## config.mk

```make
export PLATFORM = asap7
export DESIGN_NAME = axi_req_tag_arbiter
export DESIGN_NICKNAME = d
export VERILOG_FILES = /design/src/rtl/axi_req_tag_arbiter_pkg.sv /design/src/rtl/axi_req_tag_arbiter_tag_free_pool.sv /design/src/rtl/axi_req_tag_arbiter.sv
export SDC_FILE = /design/constraint.sdc
export NUM_CORES = 1
export LEC_CHECK = 0
export BUFFER_PORTS_ARGS = -buffer_cell BUFx4_ASAP7_75t_R
export CORE_MARGIN = 1
export CORE_UTILIZATION = 35
export CORNER = BC
export CTS_CLUSTER_DIAMETER = 30
export DETAILED_ROUTE_END_ITERATION = 7
export GPL_ROUTABILITY_DRIVEN = 0
export PLACE_DENSITY = 0.6
export SLEW_MARGIN = 20
export SYNTH_ARGS = -nofsm -noshare
export SYNTH_HDL_FRONTEND = slang
export SYNTH_SLANG_ARGS = --single-unit
```

## constraint.sdc

```tcl
# times in ps, capacitances in fF
create_clock -name ACLK -period 1120 [get_ports ACLK]
set_clock_uncertainty 15 [all_clocks]
set_input_delay 56 -clock ACLK [delete_from_list [all_inputs] [get_ports ACLK]]
set_output_delay 56 -clock ACLK [all_outputs]
set_load 10 [all_outputs]
```

## src/rtl/axi_req_tag_arbiter_pkg.sv

```systemverilog
// Shared types and widths for the AXI request/tag arbiter on the TX path.
package axi_req_tag_arbiter_pkg;

  localparam int unsigned ID_WIDTH                 = 4;
  localparam int unsigned TAG_WIDTH                = 8;
  localparam int unsigned LEN_WIDTH                = 8;
  localparam int unsigned REQUESTER_RECORDER_WIDTH = ID_WIDTH + 1;
  localparam int unsigned REQUESTER_RECORDER_DEPTH = 1 << TAG_WIDTH;
  localparam int unsigned REC_WIDTH                = REQUESTER_RECORDER_WIDTH;
  localparam int unsigned CNT_WIDTH                = TAG_WIDTH + 1;

  typedef enum logic [1:0] {
    ARB_IDLE,
    ARB_HDR,
    ARB_WDATA
  } arb_state_t;

  typedef enum logic {
    DIR_READ,
    DIR_WRITE
  } req_dir_t;

  // Requester recorder entry: direction plus the originating AxID.
  typedef struct packed {
    logic                is_write;
    logic [ID_WIDTH-1:0] id;
  } rec_entry_t;

endpackage

```

## src/rtl/axi_req_tag_arbiter_tag_free_pool.sv

```systemverilog
// Free-tag pool: one bit per PCIe tag, lowest-index allocation, free count
// and a sticky error for releasing a tag that is already free.
module tag_free_pool
  import axi_req_tag_arbiter_pkg::*;
(
  input  logic                 clk,
  input  logic                 rst_n,
  input  logic                 alloc,
  input  logic                 rel,
  input  logic [TAG_WIDTH-1:0] rel_tag,
  output logic [TAG_WIDTH-1:0] free_tag_c,
  output logic [CNT_WIDTH-1:0] count,
  output logic                 err
);

  logic [REQUESTER_RECORDER_DEPTH-1:0] free_vec;
  logic                                rel_ok;
  logic                                rel_dup;
  logic                                alloc_ok;

  // Priority encoder: lowest set bit of the free vector wins.
  always_comb begin
    free_tag_c = '0;
    for (int i = int'(REQUESTER_RECORDER_DEPTH) - 1; i >= 0; i--) begin
      if (free_vec[i]) free_tag_c = TAG_WIDTH'(i);
    end
  end

  assign rel_ok   = rel && !free_vec[rel_tag];
  assign rel_dup  = rel && free_vec[rel_tag];
  assign alloc_ok = alloc && (count != '0);

  // Allocated tag is always free and a valid release is always busy, so the
  // two bit updates never target the same index.
  always_ff @(posedge clk) begin
    if (!rst_n) begin
      free_vec <= '1;
      count    <= CNT_WIDTH'(REQUESTER_RECORDER_DEPTH);
      err      <= 1'b0;
    end else begin
      if (alloc_ok) free_vec[free_tag_c] <= 1'b0;
      if (rel_ok)   free_vec[rel_tag]    <= 1'b1;
      if (rel_dup)  err                  <= 1'b1;
      count <= count + CNT_WIDTH'(rel_ok) - CNT_WIDTH'(alloc_ok);
    end
  end

endmodule

```

## src/rtl/axi_req_tag_arbiter.sv

```systemverilog
// Round-robin write/read request arbiter with PCIe tag allocation,
// requester recording and W-beat sequencing for the TLP builder.
module axi_req_tag_arbiter
  import axi_req_tag_arbiter_pkg::*;
(
  input  logic                 ACLK,
  input  logic                 ARESETn,
  input  logic                 aw_empty,
  input  logic [ID_WIDTH-1:0]  aw_id,
  input  logic [LEN_WIDTH-1:0] aw_len,
  input  logic                 aw_posted,
  output logic                 aw_pop,
  input  logic                 w_empty,
  output logic                 w_pop,
  input  logic                 ar_empty,
  input  logic [ID_WIDTH-1:0]  ar_id,
  output logic                 ar_pop,
  output logic                 tlp_hdr_valid,
  output logic                 tlp_data_valid,
  input  logic                 tlp_ready,
  output logic                 tlp_is_write,
  output logic [TAG_WIDTH-1:0] tlp_tag,
  output logic [ID_WIDTH-1:0]  tlp_id,
  output logic                 rec_wr_en,
  output logic [TAG_WIDTH-1:0] rec_addr,
  output logic [REC_WIDTH-1:0] rec_data,
  input  logic                 tag_release,
  input  logic [TAG_WIDTH-1:0] tag_release_tag,
  output logic [CNT_WIDTH-1:0] free_tag_count,
  output logic                 tag_err
);

  arb_state_t           state;
  req_dir_t             rr_last;
  logic [LEN_WIDTH-1:0] beat_cnt;
  logic                 wr_req;
  logic                 rd_req;
  logic                 grant_w;
  logic                 grant_r;
  logic                 alloc;
  logic [TAG_WIDTH-1:0] free_tag;
  rec_entry_t           rec_entry;

  tag_free_pool u_pool (
    .clk        (ACLK),
    .rst_n      (ARESETn),
    .alloc      (alloc),
    .rel        (tag_release),
    .rel_tag    (tag_release_tag),
    .free_tag_c (free_tag),
    .count      (free_tag_count),
    .err        (tag_err)
  );

  // Grant decision, FIFO pops and recorder write happen in the IDLE cycle;
  // everything is gated by reset so nothing pops while it is asserted.
  always_comb begin
    wr_req         = !aw_empty && (aw_posted || free_tag_count != '0);
    rd_req         = !ar_empty && (free_tag_count != '0);
    grant_w        = 1'b0;
    grant_r        = 1'b0;
    rec_wr_en      = 1'b0;
    rec_addr       = '0;
    rec_data       = '0;
    tlp_data_valid = 1'b0;
    w_pop          = 1'b0;
    if (ARESETn && state == ARB_IDLE) begin
      grant_w = wr_req && (!rd_req || rr_last == DIR_READ);
      grant_r = rd_req && !grant_w;
    end
    alloc              = grant_r || (grant_w && !aw_posted);
    rec_entry.is_write = grant_w;
    rec_entry.id       = grant_w ? aw_id : ar_id;
    if (alloc) begin
      rec_wr_en = 1'b1;
      rec_addr  = free_tag;
      rec_data  = rec_entry;
    end
    if (ARESETn && state == ARB_WDATA) begin
      tlp_data_valid = !w_empty;
      w_pop          = !w_empty && tlp_ready;
    end
    aw_pop = grant_w;
    ar_pop = grant_r;
  end

  // Request FSM with registered header fields and beat counter.
  always_ff @(posedge ACLK) begin
    if (!ARESETn) begin
      state         <= ARB_IDLE;
      rr_last       <= DIR_READ;
      beat_cnt      <= '0;
      tlp_hdr_valid <= 1'b0;
      tlp_is_write  <= 1'b0;
      tlp_tag       <= '0;
      tlp_id        <= '0;
    end else begin
      case (state)
        ARB_IDLE: begin
          if (grant_w || grant_r) begin
            state         <= ARB_HDR;
            tlp_hdr_valid <= 1'b1;
            tlp_is_write  <= grant_w;
            tlp_id        <= rec_entry.id;
            tlp_tag       <= alloc ? free_tag : '0;
            beat_cnt      <= grant_w ? aw_len : '0;
            rr_last       <= grant_w ? DIR_WRITE : DIR_READ;
          end
        end
        ARB_HDR: begin
          if (tlp_ready) begin
            tlp_hdr_valid <= 1'b0;
            state         <= tlp_is_write ? ARB_WDATA : ARB_IDLE;
          end
        end
        ARB_WDATA: begin
          if (w_pop) begin
            if (beat_cnt == '0) state <= ARB_IDLE;
            else                beat_cnt <= beat_cnt - LEN_WIDTH'(1);
          end
        end
        default: state <= ARB_IDLE;
      endcase
    end
  end

endmodule

```

=== Word-level counts from Yosys, hierarchy flattened ===
Index checks and enable logic that the tools add are counted.

* Register bits: 291
* Bits of input ports: 32
* Output and inout port bits: 42
* Logic and storage cells: 349

* $add $sub $neg: 3
* Bitwise operators: 4
* Multiplexer cells: 288
* Reductions and logical operators: 33
* Eq/ne operators: 7
* $lt $le $gt $ge: 4

{| class="wikitable"
|+ Operators by type and width
! kind !! count
|-
| $mux 8 || 261
|-
| $mux 256 || 3
|-
| $and 256x256->256 || 1
|-
| $not 256->256 || 1
|-
| $or 256x256->256 || 1
|-
| $lt 8x9->1 const B || 2
|-
| $demux 1 s8 || 2
|-
| $ge 8x1->1 const B || 2
|-
| $pmux 8 s2 || 1
|-
| $logic_and 1x1->1 || 13
|-
| $mux 1 || 11
|-
| $mux 2 || 5
|-
| $add 9x1->9 || 1
|-
| $reduce_bool 9->1 || 1
|-
| $sub 9x1->9 || 1
|-
| $bmux 1 s8 || 1
|-
| $logic_not 8->1 || 1
|-
| $reduce_and 4->1 || 2
|-
| $sub 8x1->8 const B || 1
|-
| $logic_not 1->1 || 7
|-
| $ne 2x2->1 const B || 3
|-
| $pmux 2 s3 || 1
|-
| $mux 5 || 1
|-
| $logic_or 1x1->1 || 4
|-
| other kinds (10) || 12
|}

=== Depth between registers and ports, before layout ===
Gate-level depths: netlist of the first run.

* Word-level depth: 266
* Depth in mapped cells: 53

=== Modules after synthesis ===
Synthesis of the first run repeated with hierarchy kept, for this count alone.

* Cells, all modules: 2,694
* Area, all modules: 305.043 um2

{| class="wikitable"
|+ By module, submodules not included
! module !! instances !! area each (um2) !! cells an instance
|-
| tag_free_pool || 1 || 281.336 || 2,497
|-
| axi_req_tag_arbiter || 1 || 23.707 || 197
|}

=== Worst setup path after synthesis of the first run ===
Ideal clock, no wire load.

* Path type: register to output
* Start point: reg u_pool.free_vec[255]
* End point: out rec_addr[1]
* Data required time: 1,049.0 ps
* Setup slack: -60.4 ps
* Data arrival time: 1,109.4 ps
* Path buffers: 1
* Cell stages (with the launch flop): 52
* Path through: DFFHQNx1 -> AND2x4 -> OA211x2 -> OA211x2 -> OA211x2 -> OA211x2 -> OA211x2 -> OA211x2 -> OA211x2 -> OA211x2 -> OA211x2 -> OA211x2 -> OA211x2 -> OA211x2 -> OA211x2 -> OA211x2 -> OA211x2 -> OA211x2 -> [... 16 more ...] -> OA211x2 -> OA211x2 -> OA211x2 -> OA211x2 -> OA211x2 -> OA211x2 -> OA211x2 -> OA21x2 -> OA21x2 -> OA21x2 -> OR3x1 -> AND5x1 -> OAI21x1 -> AO21x1 -> OA21x2 -> OR2x2 -> BUFx2 -> AND2x2

* Longest elaborated chain between the ends: 257

{| class="wikitable"
|+ RTL lines
! what !! RTL line !! source
|-
| from (decl) || axi_req_tag_arbiter_tag_free_pool.sv:16 || <nowiki>logic [REQUESTER_RECORDER_DEPTH-1:0] free_vec;</nowiki>
|-
| from (signal assigned) || axi_req_tag_arbiter_tag_free_pool.sv:37 || <nowiki>free_vec <= '1;</nowiki>
|-
| from (signal, indexed assignment) || axi_req_tag_arbiter_tag_free_pool.sv:41 || <nowiki>if (alloc_ok) free_vec[free_tag_c] <= 1'b0;</nowiki>
|-
| from (signal, indexed assignment) || axi_req_tag_arbiter_tag_free_pool.sv:42 || <nowiki>if (rel_ok) free_vec[rel_tag] <= 1'b1;</nowiki>
|-
| $mux 8 (256 in series) || axi_req_tag_arbiter_tag_free_pool.sv:25 || <nowiki>if (free_vec[i]) free_tag_c = TAG_WIDTH'(i);</nowiki>
|-
| $mux 8 || axi_req_tag_arbiter.sv:74 || <nowiki>if (alloc) begin</nowiki>
|-
| to (decl) || axi_req_tag_arbiter.sv:25 || <nowiki>output logic [TAG_WIDTH-1:0] rec_addr,</nowiki>
|}

Every way passes these cells.

=== Final worst setup path of the first run ===
Ends and elaborated chain as after synthesis.

==> key figures, run 1 <==
Floorplanning
  – Starting Density: 0.355
  – Die Ht: 31.0 um
  – Io pins: 74
  – Core area: 827 um2
  – Die area: 958 um2
  – Number of placement rows: 106
  – DIE WIDTH: 31.0 um

Synthesis
  – Synth area leader: DFFHQNx1
  – Share of the synthesized area in the top cell type: 0.288
  – Register bit total from synthesis: 290
  – Yosys Warn Count: 1
  – Main synth FF type: DFFHQNx1
  – Mapped Cells: 2552
  – Syn avg cell area: 0.115 um2
  – Post-synth ARST share: 0
  – Cells taking the most area after synthesis: DFFHQNx1 (29%), AO221x1 (11%), NAND2x1 (8.5%), OA211x2 (7.5%), OR3x1 (5.6%)
  – Post-Syn Area: 293 um2
  – Netlist cell types: 31
  – Sequential area share after synthesis: 0.288
  – Syn nets: 2585

Global route
  – Total GRT Usage: 0.118
  – Vias in the first global route: 22500
  – First-pass GRT wire length: 14.0 mm
  – Total congestion overflow: 0
  – Largest net degree at the start of global routing: 167

STA
  – Max-slew violation count: 0
  – Fin crit share: 1.12
  – Fmax: 800 MHz
  – RSZ-0062 raised after global routing: yes
  – Slew margin rel.: 0.0716
  – Final hold violations: 0
  – Final worst setup slack: -130 ps
  – Crit path time final: 1250 ps
  – Least-Margin Pin Slew: 297 ps
  – Setup violations, final: 257

Drt
  – Routed WL: 10.1 mm
  – Iter 0 DRT Violations: 1102
  – Routed Antenna Nets: 0
  – Pre-antenna DRT Iters: 4
  – Via-to-Cell Ratio: 9.57
  – Residual DRC: 0
  – Vias: 27000
  – Routed wire per std cell: 3.58 um

Worst setup path
  – Reg2reg end: u_pool.free_vec[221]
  – CP peak stage delay: 40 ps
  – Worst R2R Path Depth: 56
  – Crit path kind: reg2out
  – Slowest cell on crit path: DFFHQNx1
  – Crit path required time: 1049 ps
  – Most common cell on crit path: OA211x2
  – CP arrival: 1179 ps
  – Crit. End Element: output port
  – Critical Path Source: u_pool.free_vec[255]
  – CP max FO: 2
  – Critical R2R Launch: u_pool.free_vec[255]
  – Crit path launch type: flip-flop
  – Setup slack, reg-to-reg: -92 ps

Clocking
  – Clock transition at path regs: 15 ps
  – CTS tree: built
  – Worst-Skew Late Latency: 70 ps
  – Root buffer cell: BUFx8
  – H-tree levels: 1
  – Clock sink count: 290
  – Cts bufs inserted: 18
  – Clock buffer depth: 3

Final layout
  – Area growth, synth to finish: 8.79%
  – Commonest non-fill, non-tap cells in the layout: INVx1 (351), DFFHQNx1 (290), NAND2x1 (286), AO221x1 (226), OA211x2 (189)
  – Fraction of layout cells with a size suffix above 1: 0.246
  – Fillers: 3871
  – Reg area: 84.6 um2
  – Final instance area: 319 um2
  – N_diodes: 0
  – # nets final: 2576
  – Area of the multi-input gates: 178 um2
  – Fin util: 0.386
  – Commonest non-fill, non-tap cell in the layout: INVx1

Placement
  – Post-DP HPWL: 5.98 mm
  – Post-DP Area: 299 um2
  – PortBufs: 73
  – Dpl ws: -57.7 ps

Run
  – Max-cap violation count: 0

Worst hold path
  – Hold endpoint: beat_cnt[7]
  – Hold Path Class: in2reg
  – Hold Path Origin: aw_len[7]
  – Hold path cells: 3

Pwr
  – Cell Pwr Density: 3120 mW/mm2
  – Maximum VDD drop: 1370 uV
  – Leak pwr: 216 nW
  – Design Power: 996 uW

Run status
  – Failing checks: setup timing
  – Status: complete, but fails checks
## worst max-delay path: cells and delay by family, from the launching register on
family | cells | cell delay [ps]
simple gates | 5 | 95
buf+inv | 1 | 16
flops | 1 | 40
compound gates | 45 | 951
## how the worst max path moves through the flow
stage	end	slack [ps]
after global placement	rec_addr[1]	-62
after detailed placement	rec_addr[1]	-58
after CTS	rec_addr[1]	-126
after floorplan	rec_addr[1]	-33
final	rec_addr[1]	-130
after global routing	rec_addr[1]	-142
## cell type report
type,count,area share
Clock buffer,29,0.0262
Tap cell,266,0.0243
Sequential cell,290,0.265
Inverter,352,0.0483
Timing Repair Buffer,181,0.0789
Clock inverter,2,0.000457
Multi-Input combinational cell,1700,0.557
## what timing repair did
action / in CTS / in global routing
endpoints found under the hold margin: 3 / 0
setup endpoints to repair: 257 / 258
cloned: 15 / 15
pin swaps: 16 / 87
hold buffers: 3 / 0
setup buffers: 11 / 13
resized for setup: 66 / 69
## logic make-up (layout without fill, tap and decap cells)
kind of cell / count (synthesis) / count (layout) / share of synthesized area
and+or+nand+nor: 977 / 977 / 0.307
DFF: 290 / 290 / 0.288
AOI/OAI and AO/OA: 703 / 704 / 0.287
xor gates and xnor gates: 18 / 18 / 0.00984
buffers and inverters: 563 / 564 / 0.107
adders and majority gates: 1 / 1 / 0.000696
## where the power goes
group          internal, mW  total, mW  leakage [nW]  switching, mW
Combinational         0.100      0.214           170          0.113
Sequential            0.403      0.415          37.1         0.0117
Clock                 0.213      0.367          8.46          0.154
Total                 0.716      0.996           216          0.279
## synthesized netlist by cell type (2+ instances only)
cell,count
OR5x1,3
NAND2x1,286
BUFx2,195
OAI21x1,49
BUFx3,9
AND4x1,77
XNOR2x2,16
OR3x1,188
NAND3x1,3
AO22x1,3
OA22x2,2
AO21x1,104
OR2x2,12
NOR2x1,17
OA21x2,111
XOR2x2,2
AOI21x1,9
OA211x2,189
INVx1,352
AO221x1,226
AND5x1,40
BUFx6f,7
OR4x1,138
AO32x1,8
AOI211x1,2
AND3x1,131
AND2x2,80
DFFHQNx1,290
## per-layer routing
layer  vias to the layer above  GRT usage  wire, um  part of all wire
M5                           4     0.0155       244             0.024
M7                           -          0         0                 0
M6                           0          0         4           0.00040
M2                       14700      0.279      3470              0.34
M3                        2757      0.240      4750              0.47
M1                        9332          -         -                 -
M4                         228     0.0361      1630              0.16
## stage by stage
step	TNS, ps	hold slack [ps]	std cells
after floorplan	-3166	25.4	2552
after global placement	-13220	30.0	2734
after detailed placement	-12313	30.9	2734
after CTS	-14944	0.721	2792
after global routing	-21934	1.30	2820
final	-19691	2.15	2820
## flip-flops by register name, indices dropped and copies added (netlist names), 2 cells and up
| name | cells |
|---|---|
| tlp_tag | 8 |
| tlp_id | 4 |
| u_pool.free_vec | 256 |
| u_pool.count | 9 |
| beat_cnt | 8 |
| state | 2 |
Note: power is estimated with default switching activity, not from simulation.
==> inputs of run 2 (changes only) <==
Settings changed: CORE_MARGIN 1 to 0.75, SLEW_MARGIN 20 to 0.
==> key figures, run 2 (synthesized netlist as in run 1, its figures left out) <==
Run
  – Max-cap violation count: 0 (unchanged)

STA
  – Max-slew violation count: 0 (unchanged)
  – Setup violations, final: 258 (was 257)
  – Final worst setup slack: -126 ps (was -130 ps)
  – Final setup TNS: -19873 ps (was -19691 ps)
  – RSZ-0062 raised after global routing: yes (unchanged)
  – Crit path time final: 1246 ps (was 1250 ps)
  – Least-Margin Pin Slew: 287 ps (was 297 ps)
  – Fin crit share: 1.11 (was 1.12)
  – Slew margin rel.: 0.104 (was 0.0716)
  – Final hold violations: 0 (unchanged)
  – Fmax: 802 MHz (was 800 MHz)

Floorplanning
  – Starting Density: 0.351 (was 0.355)
  – Die area: 927 um2 (was 958 um2)
  – Core area: 836 um2 (was 827 um2)
  – Number of placement rows: 107 (was 106)
  – Die Ht: 30.5 um (was 31.0 um)
  – Io pins: 74 (unchanged)
  – DIE WIDTH: 30.5 um (was 31.0 um)

Final layout
  – Commonest non-fill, non-tap cells in the layout: INVx1 (351), DFFHQNx1 (290), NAND2x1 (286), AO221x1 (226), OA211x2 (189) (unchanged)
  – Fraction of layout cells with a size suffix above 1: 0.244 (was 0.246)
  – Layout Cells excl Fill: 2817 (was 2820)
  – Most flops, register: u_pool.free_vec (unchanged)
  – Commonest non-fill, non-tap cell in the layout: INVx1 (unchanged)
  – # nets final: 2570 (was 2576)
  – Area growth, synth to finish: 7.55% (was 8.79%)
  – Number of flip-flops in the largest register: 256 (unchanged)
  – N_diodes: 0 (unchanged)
  – Top flop regs: u_pool.free_vec: 256 flops, u_pool.count: 9 flops (unchanged)
  – Fin util: 0.377 (was 0.386)

Global route
  – First-pass GRT wire length: 13.7 mm (was 14.0 mm)
  – Vias in the first global route: 22200 (was 22500)
  – Total congestion overflow: 0 (unchanged)
  – Largest net degree at the start of global routing: 122 (was 167)
  – Total GRT Usage: 0.119 (was 0.118)

Worst setup path
  – Reg2reg end: u_pool.free_vec[113] (was u_pool.free_vec[221])
  – Setup slack, reg-to-reg: -97 ps (was -92 ps)
  – Crit path kind: reg2out (unchanged)
  – CP max FO: 2 (unchanged)
  – Slowest cell on crit path: DFFHQNx1 (unchanged)
  – Worst R2R Path Depth: 55 (was 56)
  – CP peak stage delay: 41 ps (was 40 ps)
  – Most common cell on crit path: OA211x2 (unchanged)
  – Crit path required time: 1049 ps (about the same)
  – Crit. End Element: output port (unchanged)
  – Critical R2R Launch: u_pool.free_vec[255] (unchanged)
  – CP arrival: 1175 ps (was 1179 ps)
  – Crit path launch type: flip-flop (unchanged)

Pwr
  – Switching power total: 276 uW (was 279 uW)
  – Power share of the clock group: 0.353 (was 0.369)
  – Comb pwr share: 0.218 (was 0.214)
  – Maximum VDD drop: 1190 uV (was 1370 uV)
  – Leak pwr: 210 nW (was 216 nW)
  – Int Pwr: 691 uW (was 716 uW)
  – Cell Pwr Density: 3070 mW/mm2 (was 3120 mW/mm2)
  – Sw Share: 0.285 (was 0.280)
  – Sequential Power Share: 0.429 (was 0.417)

Drt
  – Via-to-Cell Ratio: 9.46 (was 9.57)
  – Routed wl M3: 4.68 mm (was 4.75 mm)
  – DRT M2 WL: 3.49 mm (was 3.47 mm)
  – Max layer used: M5 (was M6)
  – Pre-antenna DRT Iters: 5 (was 4)
  – Routed WL: 9.93 mm (was 10.1 mm)
  – Routed wire per std cell: 3.52 um (was 3.58 um)
  – Residual DRC: 0 (unchanged)
  – Vias: 26600 (was 27000)
  – Routed Antenna Nets: 0 (unchanged)
  – Iter 0 DRT Violations: 1064 (was 1102)
  – M4 WL: 1.55 mm (was 1.63 mm)

Worst hold path
  – Hold endpoint: beat_cnt[4] (was beat_cnt[7])
  – Hold Path Class: in2reg (unchanged)
  – Hold Path Origin: aw_len[4] (was aw_len[7])
  – Hold path cells: 3 (unchanged)

Clocking
  – Root buffer cell: BUFx8 (unchanged)
  – Cts bufs inserted: 18 (unchanged)
  – Clock sink count: 290 (unchanged)
  – Clock buffer depth: 3 (unchanged)
  – Worst-Skew Late Latency: 70 ps (about the same)
  – H-tree levels: 1 (unchanged)
  – CTS tree: built (unchanged)
  – Clock transition at path regs: 15 ps (about the same)

Placement
  – Dpl ws: -61.1 ps (was -57.7 ps)
  – PortBufs: 73 (unchanged)
  – Post-DP HPWL: 6.03 mm (was 5.98 mm)
  – Placed insts: 2740 (was 2734)

Run status
  – Failing checks: setup timing (unchanged)
  – Status: complete, but fails checks (unchanged)
-- run 2: worst max path at each step --
stage / slack [ps] / cells after the start / from / to
4_1_cts: -123 / 51 / u_pool.free_vec[254] / rec_addr[1]
3_3_place_gp: -62 / 51 / u_pool.free_vec[255] / rec_addr[1]
5_1_grt: -142 / 51 / u_pool.free_vec[255] / rec_addr[1]
3_5_place_dp: -61 / 51 / u_pool.free_vec[255] / rec_addr[1]
2_1_floorplan: -33 / 51 / u_pool.free_vec[255] / rec_addr[1]
6_report: -126 / 51 / u_pool.free_vec[255] / rec_addr[1]
-- run 2: stage by stage --
step / hold slack [ps] / total power [mW] / area, um2
after floorplan: 25.4 / 0.604 / 294
after detailed placement: 29.8 / 0.635 / 299
after global placement: 29.6 / 0.633 / 299
after global routing: 1.65 / 0.983 / 316
final: 4.50 / 0.967 / 316
after CTS: 0.625 / 0.963 / 309
-- run 2: power groups by stage --
stage                     combinational [mW]  sequential, mW  clock, mW
after floorplan                        0.180           0.424          0
after global placement                 0.205           0.429          0
after detailed placement               0.206           0.429          0
after CTS                              0.207           0.416      0.340
after global routing                   0.217           0.416      0.351
final                                  0.211           0.415      0.341
-- run 2: timing repair --
action	in CTS	in global routing
resized for setup	29	79
setup buffers	2	13
pin swaps	23	63
hold buffers	6	0
hold endpoints to repair	7	0
endpoints found under the setup margin	258	258
cloned	4	19
-- run 2: final cells by class --
| cell class | instances | area (um2) |
|---|---|---|
| Clock buffer | 30 | 7.58 |
| Clock inverter | 2 | 0.146 |
| Fill cell | 4041 | 521 |
| Inverter | 352 | 15.4 |
| Multi-Input combinational cell | 1699 | 178 |
| Sequential cell | 290 | 84.6 |
| Tap cell | 268 | 7.81 |
| Timing Repair Buffer | 176 | 22.4 |
-- run 2: layer usage --
metal | global-route usage | vias to the layer above
M7 | 0 | -
M5 | 0.0174 | 0
M1 | - | 9319
M3 | 0.239 | 2567
M4 | 0.0339 | 213
M6 | 0 | 0
M2 | 0.289 | 14500
-- run 2: worst max-delay path, delay by kind of cell (launching register included) --
family	cells	cell delay, ps
and+or+nand+nor	5	92
DFF	1	41
buffers and inverters	1	14
AOI/OAI and AO/OA	45	952
==> inputs of run 3 (changes only) <==
Settings changed: SYNTH_HIERARCHICAL set to 1, SYNTH_MINIMUM_KEEP_SIZE set to 0.
==> key figures, run 3 <==
Placement
  – Post-DP Area: 312 um2 (was 299 um2)
  – PortBufs: 73 (unchanged)
  – Dpl ws: -57.7 ps (was -61.1 ps)
  – Post-DP HPWL: 6.47 mm (was 6.03 mm)

STA
  – Max-slew violation count: 0 (unchanged)
  – Slew margin rel.: 0.121 (was 0.104)
  – Final hold violations: 0 (unchanged)
  – Least-Margin Pin Slew: 281 ps (was 287 ps)
  – RSZ-0062 raised after global routing: yes (unchanged)
  – Min Hold Slack: 4.99 ps (was 4.50 ps)
  – Fin crit share: 1.11 (about the same)
  – Setup violations, final: 259 (was 258)
  – Final setup TNS: -17868 ps (was -19873 ps)
  – Fmax: 801 MHz (was 802 MHz)
  – Final worst setup slack: -128 ps (was -126 ps)
  – Crit path time final: 1248 ps (was 1246 ps)

Drt
  – Routed wire per std cell: 3.49 um (was 3.52 um)
  – Iter 0 DRT Violations: 887 (was 1064)
  – Via-to-Cell Ratio: 9.23 (was 9.46)
  – Pre-antenna DRT Iters: 7 (was 5)
  – Routed Antenna Nets: 0 (unchanged)
  – Routed WL: 10.4 mm (was 9.93 mm)
  – Residual DRC: 0 (unchanged)
  – Vias: 27600 (was 26600)

Synthesis
  – Largest family of logic cells by synthesized area: simple AND/OR/NAND/NOR gates (unchanged)
  – Synth top cells by count: NAND2x1 (326), INVx1 (309), DFFHQNx1 (290) (was INVx1 (352), DFFHQNx1 (290), NAND2x1 (286))
  – Syn avg cell area: 0.113 um2 (was 0.115 um2)
  – Post-synth ARST share: 0 (unchanged)
  – Compound-Gate Fraction of Synth Area: 0.301 (was 0.287)
  – Register bit total from synthesis: 290 (unchanged)
  – Post-synthesis simple-gate area fraction: 0.313 (was 0.307)
  – Syn nets: 2728 (was 2585)
  – Mapped Cells: 2694 (was 2552)
  – Yosys Warn Count: 33 (was 1)
  – Cells taking the most area after synthesis: DFFHQNx1 (28%), NAND2x1 (9.3%), OA211x2 (7.4%), OAI21x1 (6.8%), AO21x1 (5.9%) (was DFFHQNx1 (29%), AO221x1 (11%), NAND2x1 (8.5%), OA211x2 (7.5%), OR3x1 (5.6%))
  – Synth area leader: DFFHQNx1 (unchanged)
  – Netlist cell types: 44 (was 31)
  – Sequential area share after synthesis: 0.277 (was 0.288)
  – Adder-cell area share of the yosys netlist: 0.00134 (was 0.000696)
  – Post-Syn Area: 305 um2 (was 293 um2)
  – Most common cell in the netlist: NAND2x1 (was INVx1)
  – Main synth FF type: DFFHQNx1 (unchanged)
  – Share of the synthesized area in the top cell type: 0.277 (was 0.288)
  – XOR/XNOR share of the synthesized area: 0.00789 (was 0.00984)

Global route
  – Vias in the first global route: 23500 (was 22200)
  – Largest net degree at the start of global routing: 103 (was 122)
  – Total congestion overflow: 0 (unchanged)
  – First-pass GRT wire length: 14.7 mm (was 13.7 mm)
  – Total GRT Usage: 0.124 (was 0.119)

Worst setup path
  – Setup slack, reg-to-reg: -89 ps (was -97 ps)
  – Worst R2R Path Depth: 56 (was 55)
  – CP max FO: 2 (unchanged)
  – Crit path required time: 1049 ps (about the same)
  – Crit. End Element: output port (unchanged)
  – CP arrival: 1177 ps (was 1175 ps)
  – Most common cell on crit path: OA211x2 (unchanged)
  – CP Capture Point: rec_addr[1] (unchanged)
  – Reg2reg end: u_pool/free_vec[160] (was u_pool.free_vec[113])
  – Crit path launch type: flip-flop (unchanged)
  – CP peak stage delay: 39 ps (was 41 ps)
  – Critical Path Source: u_pool/free_vec[254] (was u_pool.free_vec[255])
  – Slowest cell on crit path: DFFHQNx1 (unchanged)
  – Crit path kind: reg2out (unchanged)
  – Critical R2R Launch: u_pool/free_vec[254] (was u_pool.free_vec[255])

Clocking
  – Clock buffer depth: 3 (unchanged)
  – Root buffer cell: BUFx8 (unchanged)
  – H-tree levels: 1 (unchanged)
  – CTS tree: built (unchanged)
  – Clock transition at path regs: 15 ps (about the same)
  – Cts bufs inserted: 19 (was 18)
  – Worst-Skew Late Latency: 70 ps (about the same)
  – Clock sink count: 290 (unchanged)

Worst hold path
  – Hold Path Class: in2reg (unchanged)

Final layout
  – Commonest non-fill, non-tap cell in the layout: NAND2x1 (was INVx1)
  – Final instance area: 331 um2 (was 316 um2)
  – Most flops, register: u_pool/free_vec (was u_pool.free_vec)
  – Number of flip-flops in the largest register: 256 (unchanged)
  – Top flop regs: u_pool/free_vec: 256 flops, u_pool/count: 9 flops (was u_pool.free_vec: 256 flops, u_pool.count: 9 flops)
  – N_diodes: 0 (unchanged)
  – Fraction of layout cells with a size suffix above 1: 0.262 (was 0.244)
  – Area growth, synth to finish: 8.45% (was 7.55%)
  – Commonest non-fill, non-tap cells in the layout: NAND2x1 (326), INVx1 (307), DFFHQNx1 (290), AO21x1 (207), OA211x2 (194) (was INVx1 (351), DFFHQNx1 (290), NAND2x1 (286), AO221x1 (226), OA211x2 (189))
  – # nets final: 2739 (was 2570)

Floorplanning
  – Starting Density: 0.352 (was 0.351)
  – Number of placement rows: 109 (was 107)
  – Die Ht: 31.0 um (was 30.5 um)
  – DIE WIDTH: 31.0 um (was 30.5 um)
  – Core area: 868 um2 (was 836 um2)
  – Io pins: 74 (unchanged)
  – Die area: 962 um2 (was 927 um2)

Pwr
  – Leak pwr: 226 nW (was 210 nW)
  – Maximum VDD drop: 1430 uV (was 1190 uV)
  – Cell Pwr Density: 2960 mW/mm2 (was 3070 mW/mm2)

Run status
  – Status: complete, but fails checks (unchanged)
  – Failing checks: setup timing (unchanged)

Run
  – Max-cap violation count: 0 (unchanged)
[run 3: cell count changes in the layout (fill, tap and decap cells not counted), sizes merged, moves of 86 or more]
cell	previous run	this run
AO21	104	208
AO221	226	70
OAI21	49	178
OR3	188	102
[run 3: timing repair]
item | in CTS | in global routing
gates resized for setup | 119 | 9
setup buffers | 15 | 7
hold buffers | 3 | 0
pin swaps | 129 | 12
hold endpoints to repair | 3 | 0
endpoints found under the setup margin | 258 | 259
cloned | 22 | 0
[run 3: how the worst min path moves through the flow]
stage                        startpoint                   to  slack, ps  cells past startpoint
finish                      tag_release           u_pool/err          5                      3
global route                tag_release           u_pool/err          2                      3
CTS                         tag_release           u_pool/err        0.3                      3
detailed placement  u_pool/free_vec[39]  u_pool/free_vec[39]         26                      1
global placement    u_pool/free_vec[39]  u_pool/free_vec[39]         25                      1
floorplan           u_pool/free_vec[39]  u_pool/free_vec[39]         23                      1
[run 3: layout make-up]
class	count	area (um2)
multi-input combinational	1880	190
sequential	290	84.6
fill	4056	537
inverter	311	13.8
clock buffer	28	7.01
tap	273	7.96
timing repair buffer	203	26.9
clock inverter	3	0.467
[run 3: metrics by stage]
stage	util	power [mW]	std cells
final	0.381	0.978	2988
after detailed placement	0.360	0.654	2911
after CTS	0.380	0.973	2981
after global routing	0.381	0.994	2988
after floorplan	-	0.620	2694
after global placement	0.360	0.653	2911
[run 3: worst max-delay path: cells and delay by family (launching register included)]
kind	cells	cell delay (ps)
AOI/OAI and AO/OA	45	955
DFF	1	39
buffers and inverters	2	23
and+or+nand+nor	5	83
[run 3: cell families after synthesis]
family,count (synthesis)
adders and majority gates,2
DFF,290
xor gates and xnor gates,15
buffers and inverters,524
and+or+nand+nor,1025
AOI/OAI and AO/OA,838
[run 3: where the power goes]
group / switching [mW] / internal [mW]
Clock: 0.155 / 0.174
Sequential: 0.0111 / 0.403
Combinational: 0.126 / 0.109
[run 3: metal layers]
metal | global-route usage | routed length [um] | share of wire | up-vias
M1 | - | - | - | 9717
M2 | 0.279 | 3610 | 0.35 | 15100
M3 | 0.260 | 5110 | 0.49 | 2486
M4 | 0.0374 | 1380 | 0.13 | 263
M5 | 0.0259 | 325 | 0.031 | 7
M6 | 0 | 4 | 0.00038 | 0
M7 | 0 | 0 | 0 | -
